$ cat config.mk
export PLATFORM = ihp-sg13g2
export DESIGN_NAME = spn_round_ctrl
export DESIGN_NICKNAME = d
export VERILOG_FILES = /design/src/rtl/spn_round_ctrl.sv
export SDC_FILE = /design/constraint.sdc
export NUM_CORES = 1
export LEC_CHECK = 0
export ABC_CLOCK_PERIOD_IN_PS = 5200
export BUFFER_PORTS_ARGS = -buffer_cell sg13g2_buf_4
export CAP_MARGIN = 40
export CELL_PAD_IN_SITES_DETAIL_PLACEMENT = 0
export CELL_PAD_IN_SITES_GLOBAL_PLACEMENT = 1
export CORE_MARGIN = 24
export CORE_UTILIZATION = 50
export CTS_BUF_LIST = sg13g2_buf_4 sg13g2_buf_8 sg13g2_buf_16
export DETAILED_ROUTE_END_ITERATION = 12
export PLACE_DENSITY_LB_ADDON = 0.1
export SYNTH_ARGS = -nofsm -noshare
export SYNTH_HDL_FRONTEND = slang
export SYNTH_SLANG_ARGS = --single-unit
$ cat constraint.sdc
create_clock -name clk -period 5.2 [get_ports clk]
set_input_delay 1.04 -clock clk [delete_from_list [all_inputs] [get_ports clk]]
set_output_delay 1.04 -clock clk [all_outputs]
set_load 0.02 [all_outputs]
$ cat src/rtl/spn_round_ctrl.sv
// Iterative 16-bit SPN cipher controller: one round per clock,
// key schedule taken as sliding 16-bit windows of a 32-bit key.

module spn_round (
    input  logic [15:0] data_in,
    input  logic [15:0] rk,
    input  logic        mode,
    output logic [15:0] data_out
);

    function automatic logic [3:0] sbox(input logic [3:0] x);
        logic [3:0] y;
        unique case (x)
            4'h0: y = 4'hC;  4'h1: y = 4'h5;  4'h2: y = 4'h6;  4'h3: y = 4'hB;
            4'h4: y = 4'h9;  4'h5: y = 4'h0;  4'h6: y = 4'hA;  4'h7: y = 4'hD;
            4'h8: y = 4'h3;  4'h9: y = 4'hE;  4'hA: y = 4'hF;  4'hB: y = 4'h8;
            4'hC: y = 4'h4;  4'hD: y = 4'h7;  4'hE: y = 4'h1;  4'hF: y = 4'h2;
            default: y = 4'h0;
        endcase
        return y;
    endfunction

    function automatic logic [3:0] isbox(input logic [3:0] x);
        logic [3:0] y;
        unique case (x)
            4'h0: y = 4'h5;  4'h1: y = 4'hE;  4'h2: y = 4'hF;  4'h3: y = 4'h8;
            4'h4: y = 4'hC;  4'h5: y = 4'h1;  4'h6: y = 4'h2;  4'h7: y = 4'hD;
            4'h8: y = 4'hB;  4'h9: y = 4'h4;  4'hA: y = 4'h6;  4'hB: y = 4'h3;
            4'hC: y = 4'h0;  4'hD: y = 4'h7;  4'hE: y = 4'h9;  4'hF: y = 4'hA;
            default: y = 4'h0;
        endcase
        return y;
    endfunction

    // Nibble/bit transpose; it is its own inverse.
    function automatic logic [15:0] perm(input logic [15:0] x);
        logic [15:0] y;
        for (int i = 0; i < 4; i++)
            for (int j = 0; j < 4; j++)
                y[4*i+j] = x[4*j+i];
        return y;
    endfunction

    logic [15:0] enc_s;
    logic [15:0] dec_s;
    logic [15:0] enc_x;
    logic [15:0] dec_p;

    always_comb begin
        enc_x = data_in ^ rk;
        dec_p = perm(data_in);
        enc_s = '0;
        dec_s = '0;
        for (int n = 0; n < 4; n++) begin
            enc_s[4*n +: 4] = sbox(enc_x[4*n +: 4]);
            dec_s[4*n +: 4] = isbox(dec_p[4*n +: 4]);
        end
        data_out = mode ? (dec_s ^ rk) : perm(enc_s);
    end

endmodule

module spn_round_ctrl #(
    parameter int NUM_ROUNDS = 3
) (
    input  logic        clk,
    input  logic        rst,
    input  logic        in_valid,
    output logic        in_ready,
    input  logic [15:0] data_in,
    input  logic [31:0] key,
    input  logic        mode,
    output logic        out_valid,
    input  logic        out_ready,
    output logic [15:0] data_out
);

    typedef enum logic [1:0] {IDLE, RUN, DONE} st_t;

    localparam logic [1:0] LAST = 2'(NUM_ROUNDS - 1);

    st_t         st_q, st_d;
    logic [15:0] state_q, state_d;
    logic [31:0] key_q, key_d;
    logic        mode_q, mode_d;
    logic [1:0]  cnt_q, cnt_d;
    logic        in_ready_q, in_ready_d;
    logic        out_valid_q, out_valid_d;

    logic [1:0]  ridx;
    logic [15:0] rk;
    logic [15:0] round_out;

    // Decrypt walks the key windows in reverse order.
    always_comb begin
        ridx = mode_q ? (LAST - cnt_q) : cnt_q;
        unique case (ridx)
            2'd0: rk = key_q[31:16];
            2'd1: rk = key_q[27:12];
            2'd2: rk = key_q[23:8];
            2'd3: rk = key_q[19:4];
            default: rk = key_q[31:16];
        endcase
    end

    spn_round u_round (
        .data_in  (state_q),
        .rk       (rk),
        .mode     (mode_q),
        .data_out (round_out)
    );

    always_comb begin
        st_d        = st_q;
        state_d     = state_q;
        key_d       = key_q;
        mode_d      = mode_q;
        cnt_d       = cnt_q;
        in_ready_d  = in_ready_q;
        out_valid_d = out_valid_q;
        unique case (st_q)
            IDLE: begin
                if (in_valid && in_ready_q) begin
                    state_d    = data_in;
                    key_d      = key;
                    mode_d     = mode;
                    cnt_d      = 2'd0;
                    st_d       = RUN;
                    in_ready_d = 1'b0;
                end
            end
            RUN: begin
                state_d = round_out;
                cnt_d   = cnt_q + 2'd1;
                if (cnt_q == LAST) begin
                    st_d        = DONE;
                    out_valid_d = 1'b1;
                end
            end
            DONE: begin
                if (out_ready) begin
                    st_d        = IDLE;
                    out_valid_d = 1'b0;
                    in_ready_d  = 1'b1;
                end
            end
            default: begin
                st_d        = IDLE;
                in_ready_d  = 1'b1;
                out_valid_d = 1'b0;
            end
        endcase
    end

    always_ff @(posedge clk) begin
        if (rst) begin
            st_q        <= IDLE;
            state_q     <= '0;
            key_q       <= '0;
            mode_q      <= 1'b0;
            cnt_q       <= '0;
            in_ready_q  <= 1'b1;
            out_valid_q <= 1'b0;
        end else begin
            st_q        <= st_d;
            state_q     <= state_d;
            key_q       <= key_d;
            mode_q      <= mode_d;
            cnt_q       <= cnt_d;
            in_ready_q  <= in_ready_d;
            out_valid_q <= out_valid_d;
        end
    end

    assign in_ready  = in_ready_q;
    assign out_valid = out_valid_q;
    assign data_out  = state_q;

endmodule

==> results of run 1 <==
## layer usage
| metal | vias to the layer above | GRT usage | wire (um) |
|---|---|---|---|
| Metal1 | 2609 | - | - |
| Metal2 | 2318 | 0.2064 | 10450 |
| Metal3 | 160 | 0.1461 | 10120 |
| Metal4 | 0 | 0.001203 | 849 |
| Metal5 | - | 0 | 0 |
## state kept, by name, indices dropped and copies added, names as in the netlist
signal and cells:
key_q 28, data_out 16, u_round.dec_s 16, cnt_q 2
st_q 2, in_ready 1, mode_q 1, out_valid 1
## stage by stage
| stage | hold slack [ns] | utilization | cells | power (W) |
|---|---|---|---|---|
| after floorplan | 0.2777 | - | 727 | 0.001219 |
| after detailed placement | 0.2964 | 0.6028 | 791 | 0.001364 |
| after CTS | 0.3069 | 0.6498 | 821 | 0.002046 |
| final | 0.3081 | 0.6498 | 821 | 0.002043 |
| after global routing | 0.3260 | 0.6498 | 821 | 0.002138 |
| after global placement | 0.2918 | 0.6028 | 791 | 0.001345 |
## cells in the final DEF (no fill, tap or decap)
master and instances:
a21o_1 3, a21oi_1 75, a21oi_2 1, a221oi_1 36, a22oi_1 14, and2_1 7
and3_1 5, and4_1 2, buf_1 51, buf_16 16, buf_4 67, dfrbpq_1 67
inv_1 34, mux2_1 4, nand2_1 101, nand2_2 1, nand2b_1 12, nand3_1 26
nand3b_1 11, nand4_1 5, nor2_1 49, nor2b_1 4, nor3_1 23, nor4_1 9
o21ai_1 50, or2_1 7, or3_1 4, or4_1 4, tiehi 67, xnor2_1 39
xor2_1 27
## critical path: stages (launching register included)
cell and delay (ns):
dfrbpq_1 0.24, buf_1 0.18, buf_1 0.16, nand3b_1 0.10, a21oi_1 0.07, a221oi_1 0.35, xnor2_1 0.43, a221oi_1 0.17
or4_1 0.25, a221oi_1 0.34, buf_1 0.23, a21oi_1 0.06, and2_1 0.09, nor4_1 0.14
## worst max path at each step
stage                          start                   endpoint  slack (ns)  cells after the start
2_1_floorplan               in_valid   u_round.dec_s[0]$_DFF_P_        2.78                     11
3_3_place_gp                in_valid  u_round.dec_s[11]$_DFF_P_        2.42                     11
3_5_place_dp   cnt_q[0]$_SDFFE_PP0P_   u_round.dec_s[7]$_DFF_P_        2.32                     13
4_1_cts        cnt_q[0]$_SDFFE_PP0P_   u_round.dec_s[7]$_DFF_P_        2.27                     13
5_1_grt        cnt_q[0]$_SDFFE_PP0P_   u_round.dec_s[7]$_DFF_P_        2.03                     13
6_report       cnt_q[0]$_SDFFE_PP0P_   u_round.dec_s[7]$_DFF_P_        2.26                     13
## area by class of cell
class                           instances  area (um2)
Sequential cell                        67        3282
Timing Repair Buffer                  117        1328
Inverter                               21       114.3
Clock buffer                           17       740.3
Clock inverter                         13       70.76
Fill cell                             934        6049
Multi-Input combinational cell        519        5202
Tie cell                               67       486.3
## cell families after synthesis
family	count (synthesis)	synth area share
muxes	4	0.008013
other	1	0.0008013
buffers and inverters	74	0.06250
xor gates and xnor gates	66	0.1058
and+or+nand+nor	270	0.2550
AOI/OAI and AO/OA	179	0.2055
DFF	67	0.3624
## power by group through the flow
stage / logic, W / clock network (W) / registers [W]
after floorplan: 0.000373 / 0 / 0.000846
after global placement: 0.000491 / 0 / 0.000854
after detailed placement: 0.000508 / 0 / 0.000856
after CTS: 0.000512 / 0.000685 / 0.000849
after global routing: 0.000572 / 0.000712 / 0.000855
final: 0.000520 / 0.000674 / 0.000849
==> flow_summary.toml, run 1 <==
[route]
drt_wl_total_mm = 21.42
vias = 5087
drt_iter0_drc = 426
first_pass_iters = 5
viasPerCell = 6.196
antenna_left = 0
drc = 0
wl_per_cell_um = 26.09

[layout]
nets = 863
drive_above_1_share = 0.1035
stdcell_area_um2 = 11220
syn2layout_area_growth_pct = 23.92
diodes = 0

[worst_setup_path]
ff2ff_path_depth = 13
cp.arrival_ns = 3.24
worstSetupPathType = "flip-flop to flip-flop"
r2r-start = "cnt_q[0]$_SDFFE_PP0P_"
critPathRequiredTime_ns = 5.50
r2r_slack_ns = 2.26
end_kind = "flip-flop"
rr_endpoint = "u_round.dec_s[7]$_DFF_P_"
path_max_fanout = 8
critPathLaunchType = "flip-flop"

[die]
n_tap_cell = 0
ios = 71
die_w_um = 182.6
chipHeight_um = 182.6
coreArea_um2 = 17270
dieArea_um2 = 33340
start_util = 0.5244
num_rows = 34

[global_route]
grt_pass1_vias = 5043
antenna_found_initial = 0
grt_max_degree = 17
grt_pass1_wl_mm = 33.24
grt_overflow = 0
grt.total_usage = 0.08685

[yosys]
yosysTopAreaCell = "dfrbpq_1"
ys.flop_type = "dfrbpq_1"
ys_seq_area_frac = 0.3624
synth.most_common_cell = "nand2_1"
synth.avg_cell_area_um2 = 13.70
netlist_top_cells_area = "dfrbpq_1 36%, nand2_1 8.1%, a21oi_1 7.5%"
ys.warnings.count = 1
synthDistinctLibCells = 32
netlist_area_um2 = 9057
ys_seq_elements = 67
synthCells = 661
synthTopCellsByCount = "101 x nand2_1, 75 x a21oi_1, 67 x dfrbpq_1"
yosys.area.top_type_share = 0.3624

[hold_path]
min_to = "key_q[31]$_SDFFE_PP0P_"
worstHoldPathType = "flip-flop to flip-flop"
holdPathStages = 2
holdCritStartpoint = "key_q[31]$_SDFFE_PP0P_"

[timing]
fin_skew_ns = 0.009451
setup_ws_ns = 2.259
relSlewSlack = 0.7362
drv_fanout = 1
slew_viol_final = 0
hold_viol = 0
finalCritPeriodShare = 0.5655
grt_setup_unrepaired = "false"
fin_setup_tns_ns = 0
fmax_ghz = 0.3400
fin_crit_ns = 2.941
finalSetupViolations = 0
tightest_slew_ns = 0.6616

[pwr]
leakage_nw = 437.2
p_int_w = 0.001496
combPwrFrac = 0.255
p_per_area_nw_per_um2 = 182.0
p_switching_w = 0.0005464
ir_drop_uv = 2050
switching_share = 0.2675
pwr-share-clk = 0.330
sequentialPowerShare = 0.416

[run_status]
violations = "max-fanout violations"
status = "complete, but fails checks"

[clock_network]
clk_path_buf_depth = 2
cts.sinks = 67
clk_latency_ns = 0.46
cts_setup_buffers = 0
cts_hold_buffers = 0
clk_pin_slew_worst_paths_ns = 0.03
root_buffer = "buf_4"
cts_resized = 0
numCtsBuffers = 17
cts_tree = "done"
cts-htree-levels = 4

[flow_run]
cap_viol_max_count = 0

[placement]
portBuffers = 66
place.gp.congestion = 0.5055
dp_hpwl_mm = 17.12
place_worst_setup_slack_ns = 2.321
post_dp_cell_area_um2 = 10410
No activity file was read; power rests on OpenSTA's default activity.
==> run 2: changes to the inputs <==
- ABC_CLOCK_PERIOD_IN_PS: 5200 -> 2960
- CORE_UTILIZATION: 50 -> 46
- clock period: 5.2 -> 2.96 ns (I/O delays scaled with it)
==> flow_summary.toml, run 2 (synthesized netlist as in run 1, its figures left out) <==
[placement]
dp_hpwl_mm = 17.45
place.gp.congestion = 0.5006
portBuffers = 66
place_worst_setup_slack_ns = 0.2688

[route]
antenna_left = 0
vias = 5101
wl_per_cell_um = 26.42
drc = 0
first_pass_iters = 5
drt_wl_total_mm = 21.90
viasPerCell = 6.153
drt_iter0_drc = 369

[pwr]
pwr-share-clk = 0.326
sequentialPowerShare = 0.417
p_switching_w = 0.0009570
p_int_w = 0.002619
p_per_area_nw_per_um2 = 316.6
leakage_nw = 541.9
switching_share = 0.2676
combPwrFrac = 0.256
ir_drop_uv = 14220

[flow_run]
cap_viol_max_count = 0

[worst_setup_path]
end_kind = "flip-flop"
critPathLaunchType = "flip-flop"
cp.arrival_ns = 2.84
worstSetupPathType = "flip-flop to flip-flop"
crit_top_cell = "a221oi_1"
path_buf_inv = 3
crit_chain = "buf_1, or2_1, o21ai_1, a221oi_1, xnor2_1, a221oi_1, or4_1, a221oi_1, buf_2, buf_2, a21oi_1, and2_1, nor4_1"
cpLargestDelayFamily = "compound AO/OA/AOI/OAI gates"
slowest_delay_ns = 0.33
path_max_fanout = 8
critPathRequiredTime_ns = 3.10
slowest_stage = "xnor2_1"

[global_route]
grt_max_degree = 17
grt_pass1_vias = 5230
antenna_found_initial = 0
grt_overflow = 0
grt.total_usage = 0.08445
grt_pass1_wl_mm = 34.62

[timing]
fmax_ghz = 0.3707
slew_viol_final = 0
tightest_slew_ns = 0.4817
finalSetupViolations = 0
fin_crit_ns = 2.698
drv_fanout = 1
hold_viol = 0
setup_ws_ns = 0.2623
fin_skew_ns = 0.004948
grt_setup_unrepaired = "false"
fin_setup_tns_ns = 0
finalCritPeriodShare = 0.9114
relSlewSlack = 0.8079

[layout]
fillers = 1103
drive_above_1_share = 0.1062
syn2layout_area_growth_pct = 24.72
diodes = 0
largest-register = "key_q"
mostFrequentLayoutCells = "101 x nand2_1, 75 x a21oi_1, 67 x dfrbpq_1, 67 x tiehi, 66 x buf_4"
largest_reg_flops = 28
nets = 871
final_common_cell = "nand2_1"

[clock_network]
cts_tree = "done"
clk_latency_ns = 0.29
numCtsBuffers = 17
root_buffer = "buf_8"
cts-htree-levels = 4
clk_path_buf_depth = 2
cts.sinks = 67
clk_pin_slew_worst_paths_ns = 0.03
cts_resized = 0
cts_hold_buffers = 0
cts_setup_buffers = 0

[run_status]
violations = "max-fanout violations"
status = "complete, but fails checks"

[die]
n_tap_cell = 0
dieArea_um2 = 35460
chipHeight_um = 188.3
start_util = 0.4749
coreArea_um2 = 19070
ios = 71
num_rows = 36
die_w_um = 188.3

[hold_path]
worstHoldPathType = "flip-flop to flip-flop"
==> run 2: per-layer routing <==
layer | global-route usage | vias up | wire length (um)
Metal5 | 0 | - | 73
Metal2 | 0.1966 | 2300 | 10230
Metal1 | - | 2625 | -
Metal4 | 0.001117 | 7 | 966
Metal3 | 0.1454 | 169 | 10620
==> run 2: path summary, 6_finish.rpt <==
path | cells past startpoint | endpoint | from | slack (ns)
hold / removal | 2 | key_q[31]$_SDFFE_PP0P_ | key_q[31]$_SDFFE_PP0P_ | 0.30
hold reg to reg | 2 | key_q[31]$_SDFFE_PP0P_ | key_q[31]$_SDFFE_PP0P_ | 0.30
setup reg to reg | 13 | u_round.dec_s[7]$_DFF_P_ | mode_q$_SDFFE_PP0P_ | 0.26
setup / recovery | 13 | u_round.dec_s[7]$_DFF_P_ | mode_q$_SDFFE_PP0P_ | 0.26
==> run 2: power by group through the flow <==
stage / Combinational (W) / Clock, W / Sequential, W
floorplan: 0.000655 / 0 / 0.00149
global placement: 0.000875 / 0 / 0.00150
detailed placement: 0.000903 / 0 / 0.00150
CTS: 0.000911 / 0.00119 / 0.00149
global route: 0.00102 / 0.00122 / 0.00150
finish: 0.000917 / 0.00117 / 0.00149
==> run 2: stage by stage <==
| stage | total power (W) | cells | hold WS [ns] | util | instance area (um2) |
|---|---|---|---|---|---|
| 6_report | 0.003577 | 829 | 0.3005 | 0.5923 | 11300 |
| 5_1_grt | 0.003745 | 829 | 0.3314 | 0.5923 | 11300 |
| 4_1_cts | 0.003590 | 829 | 0.3020 | 0.5923 | 11300 |
| 3_5_place_dp | 0.002407 | 799 | 0.2936 | 0.5493 | 10480 |
| 3_3_place_gp | 0.002378 | 799 | 0.2914 | 0.5493 | 10480 |
| 2_1_floorplan | 0.002141 | 727 | 0.2777 | - | 9536 |
==> run 2: layout make-up <==
cell class / instances / area (um2) / share of cell area
clock buffers: 17 / 749.3 / 0.06633
tie cells: 67 / 486.3 / 0.04305
clock inverters: 13 / 70.76 / 0.006264
repair buffers: 125 / 1392 / 0.1232
flip-flops and latches: 67 / 3282 / 0.2906
multi-input cells: 519 / 5202 / 0.4605
inverters: 21 / 114.3 / 0.01012
==> run 2: worst reg2reg max path, stage delays in order (launching register included) <==
cell and delay, ns:
dfrbpq_1 0.26, buf_1 0.21, or2_1 0.24, o21ai_1 0.09, a221oi_1 0.29, xnor2_1 0.33, a221oi_1 0.15, or4_1 0.23
a221oi_1 0.17, buf_2 0.17, buf_2 0.11, a21oi_1 0.03, and2_1 0.11, nor4_1 0.15
==> run 3: changes to the inputs <==
- CELL_PAD_IN_SITES_DETAIL_PLACEMENT: 0 -> unset
- CELL_PAD_IN_SITES_GLOBAL_PLACEMENT: 1 -> unset
- CORE_UTILIZATION: 46 -> 60
- PLACE_DENSITY: unset -> 0.83
- PLACE_DENSITY_LB_ADDON: 0.1 -> unset
==> flow_summary.toml, run 3 (synthesized netlist as in run 1, its figures left out) <==
[run_status]
status = "complete, but fails checks"
violations = "max-fanout violations"

[route]
antenna_left = 0
viasPerCell = 6.424
first_pass_iters = 5
drc = 0
vias = 5319
drt_wl_total_mm = 21.21
wl_metal4_mm = 1.590
drt_iter0_drc = 497
routed-wl-metal3_mm = 9.477
wl_per_cell_um = 25.61
metal2_length_mm = 10.13

[placement]
place.gp.congestion = 0.5231
place_worst_setup_slack_ns = 0.2830
dp_hpwl_mm = 16.53
portBuffers = 66

[global_route]
grt_max_degree = 17
grt_pass1_wl_mm = 33.54
grt_pass1_vias = 5237
grt.total_usage = 0.1008
antenna_found_initial = 0
grt_overflow = 0

[clock_network]
root_buffer = "buf_4"
cts_setup_buffers = 0
cts_hold_buffers = 0
clk_pin_slew_worst_paths_ns = 0.04
cts_tree = "done"
numCtsBuffers = 17
cts-htree-levels = 4
cts.sinks = 67
clk_latency_ns = 0.47
cts_resized = 0
clk_path_buf_depth = 2

[die]
start_util = 0.6315
n_tap_cell = 0
chipHeight_um = 170.9
ios = 71
num_rows = 31
dieArea_um2 = 29190
die_w_um = 170.9
coreArea_um2 = 14340

[worst_setup_path]
rr_endpoint = "u_round.dec_s[15]$_DFF_P_"
crit_chain = "buf_2, buf_1, buf_1, a221oi_1, o21ai_1, xor2_1, xnor2_1, mux2_1, o21ai_1, nand2_1, nand3_1, and4_1"
critPathLaunchType = "flip-flop"
cp.arrival_ns = 3.11
path_max_fanout = 8
slowest_delay_ns = 0.40
worstSetupStartpoint = "cnt_q[0]$_SDFFE_PP0P_"
critPathRequiredTime_ns = 3.30
ff2ff_path_depth = 12
slowest_stage = "o21ai_1"
end_kind = "flip-flop"
worstSetupPathType = "flip-flop to flip-flop"
r2r_slack_ns = 0.19
r2r-start = "cnt_q[0]$_SDFFE_PP0P_"

[hold_path]
holdCritStartpoint = "key[16]"
min_to = "key_q[16]$_SDFFE_PP0P_"
worstHoldPathType = "input pin to flip-flop"
holdPathStages = 3

[layout]
fillers = 616
final_common_cell = "nand2_1"
largest-register = "key_q"
syn2layout_area_growth_pct = 24.50
multi_input_area_um2 = 5202
nets = 870
drive_above_1_share = 0.1039
diodes = 0
mostFrequentLayoutCells = "101 x nand2_1, 75 x a21oi_1, 67 x buf_4, 67 x dfrbpq_1, 67 x tiehi"
largest_reg_flops = 28
seq_area_um2 = 3282

[timing]
tightest_slew_ns = 0.4901
finalSetupViolations = 0
relSlewSlack = 0.8045
drv_fanout = 1
fin_skew_ns = 0.01533
hold_viol = 0
fin_setup_tns_ns = 0
fmax_ghz = 0.3613
finalCritPeriodShare = 0.9350
grt_setup_unrepaired = "false"
fin_crit_ns = 2.768
setup_ws_ns = 0.1924
slew_viol_final = 0

[flow_run]
cap_viol_max_count = 0

[pwr]
leakage_nw = 268.8
finalPower_w = 0.003601
ir_drop_uv = 4173
p_per_area_nw_per_um2 = 319.4
==> run 3: changes by cell type in the layout (fill, tap and decap cells not counted), sizes merged <==
| cell | change |
|---|---|
| buf | -1 |
==> run 3: layout make-up <==
cell class              instances  share of cell area
repair buffers                124              0.1224
clock inverters                13            0.006275
tie cells                      67             0.04312
flip-flops and latches         67              0.2911
inverters                      21             0.01014
multi-input cells             519              0.4613
clock buffers                  17             0.06565
==> run 3: worst max path at each step <==
stage | end | slack (ns)
floorplan | u_round.dec_s[4]$_DFF_P_ | 0.83
global placement | u_round.dec_s[15]$_DFF_P_ | 0.44
detailed placement | u_round.dec_s[15]$_DFF_P_ | 0.28
CTS | u_round.dec_s[15]$_DFF_P_ | 0.25
global route | u_round.dec_s[15]$_DFF_P_ | 0.003
finish | u_round.dec_s[15]$_DFF_P_ | 0.19
==> run 3: metal layers <==
| metal | share of wire | up-vias | global-route usage |
|---|---|---|---|
| Metal5 | 0.00075 | - | 0 |
| Metal4 | 0.075 | 2 | 0.009947 |
| Metal2 | 0.48 | 2394 | 0.2439 |
| Metal1 | - | 2627 | - |
| Metal3 | 0.45 | 296 | 0.1593 |
==> run 3: metrics by stage <==
stage,cell area [um2],util,instances,hold WS (ns)
after floorplan,9536,-,727,0.2777
after global placement,10470,0.7297,798,0.2915
after detailed placement,10470,0.7297,798,0.2964
after CTS,11280,0.7862,828,0.2838
after global routing,11280,0.7862,828,0.2682
final,11280,0.7862,828,0.2940
==> run 3: power breakdown <==
part           internal, W  switching, W  total, W
combinational     0.000392      0.000533  0.000925
clock             0.000840      0.000345   0.00119
sequential         0.00140     0.0000878   0.00149
total              0.00263      0.000966   0.00360
==> run 3: critical path: cells and delay by family, from the launching register on <==
family / cells / cell delay [ns]
AND/OR/NAND/NOR: 3 / 0.49
XOR/XNOR: 2 / 0.49
AO/OA/AOI/OAI: 3 / 0.80
buffers and inverters: 3 / 0.46
multiplexers: 1 / 0.20
flip-flops: 1 / 0.20
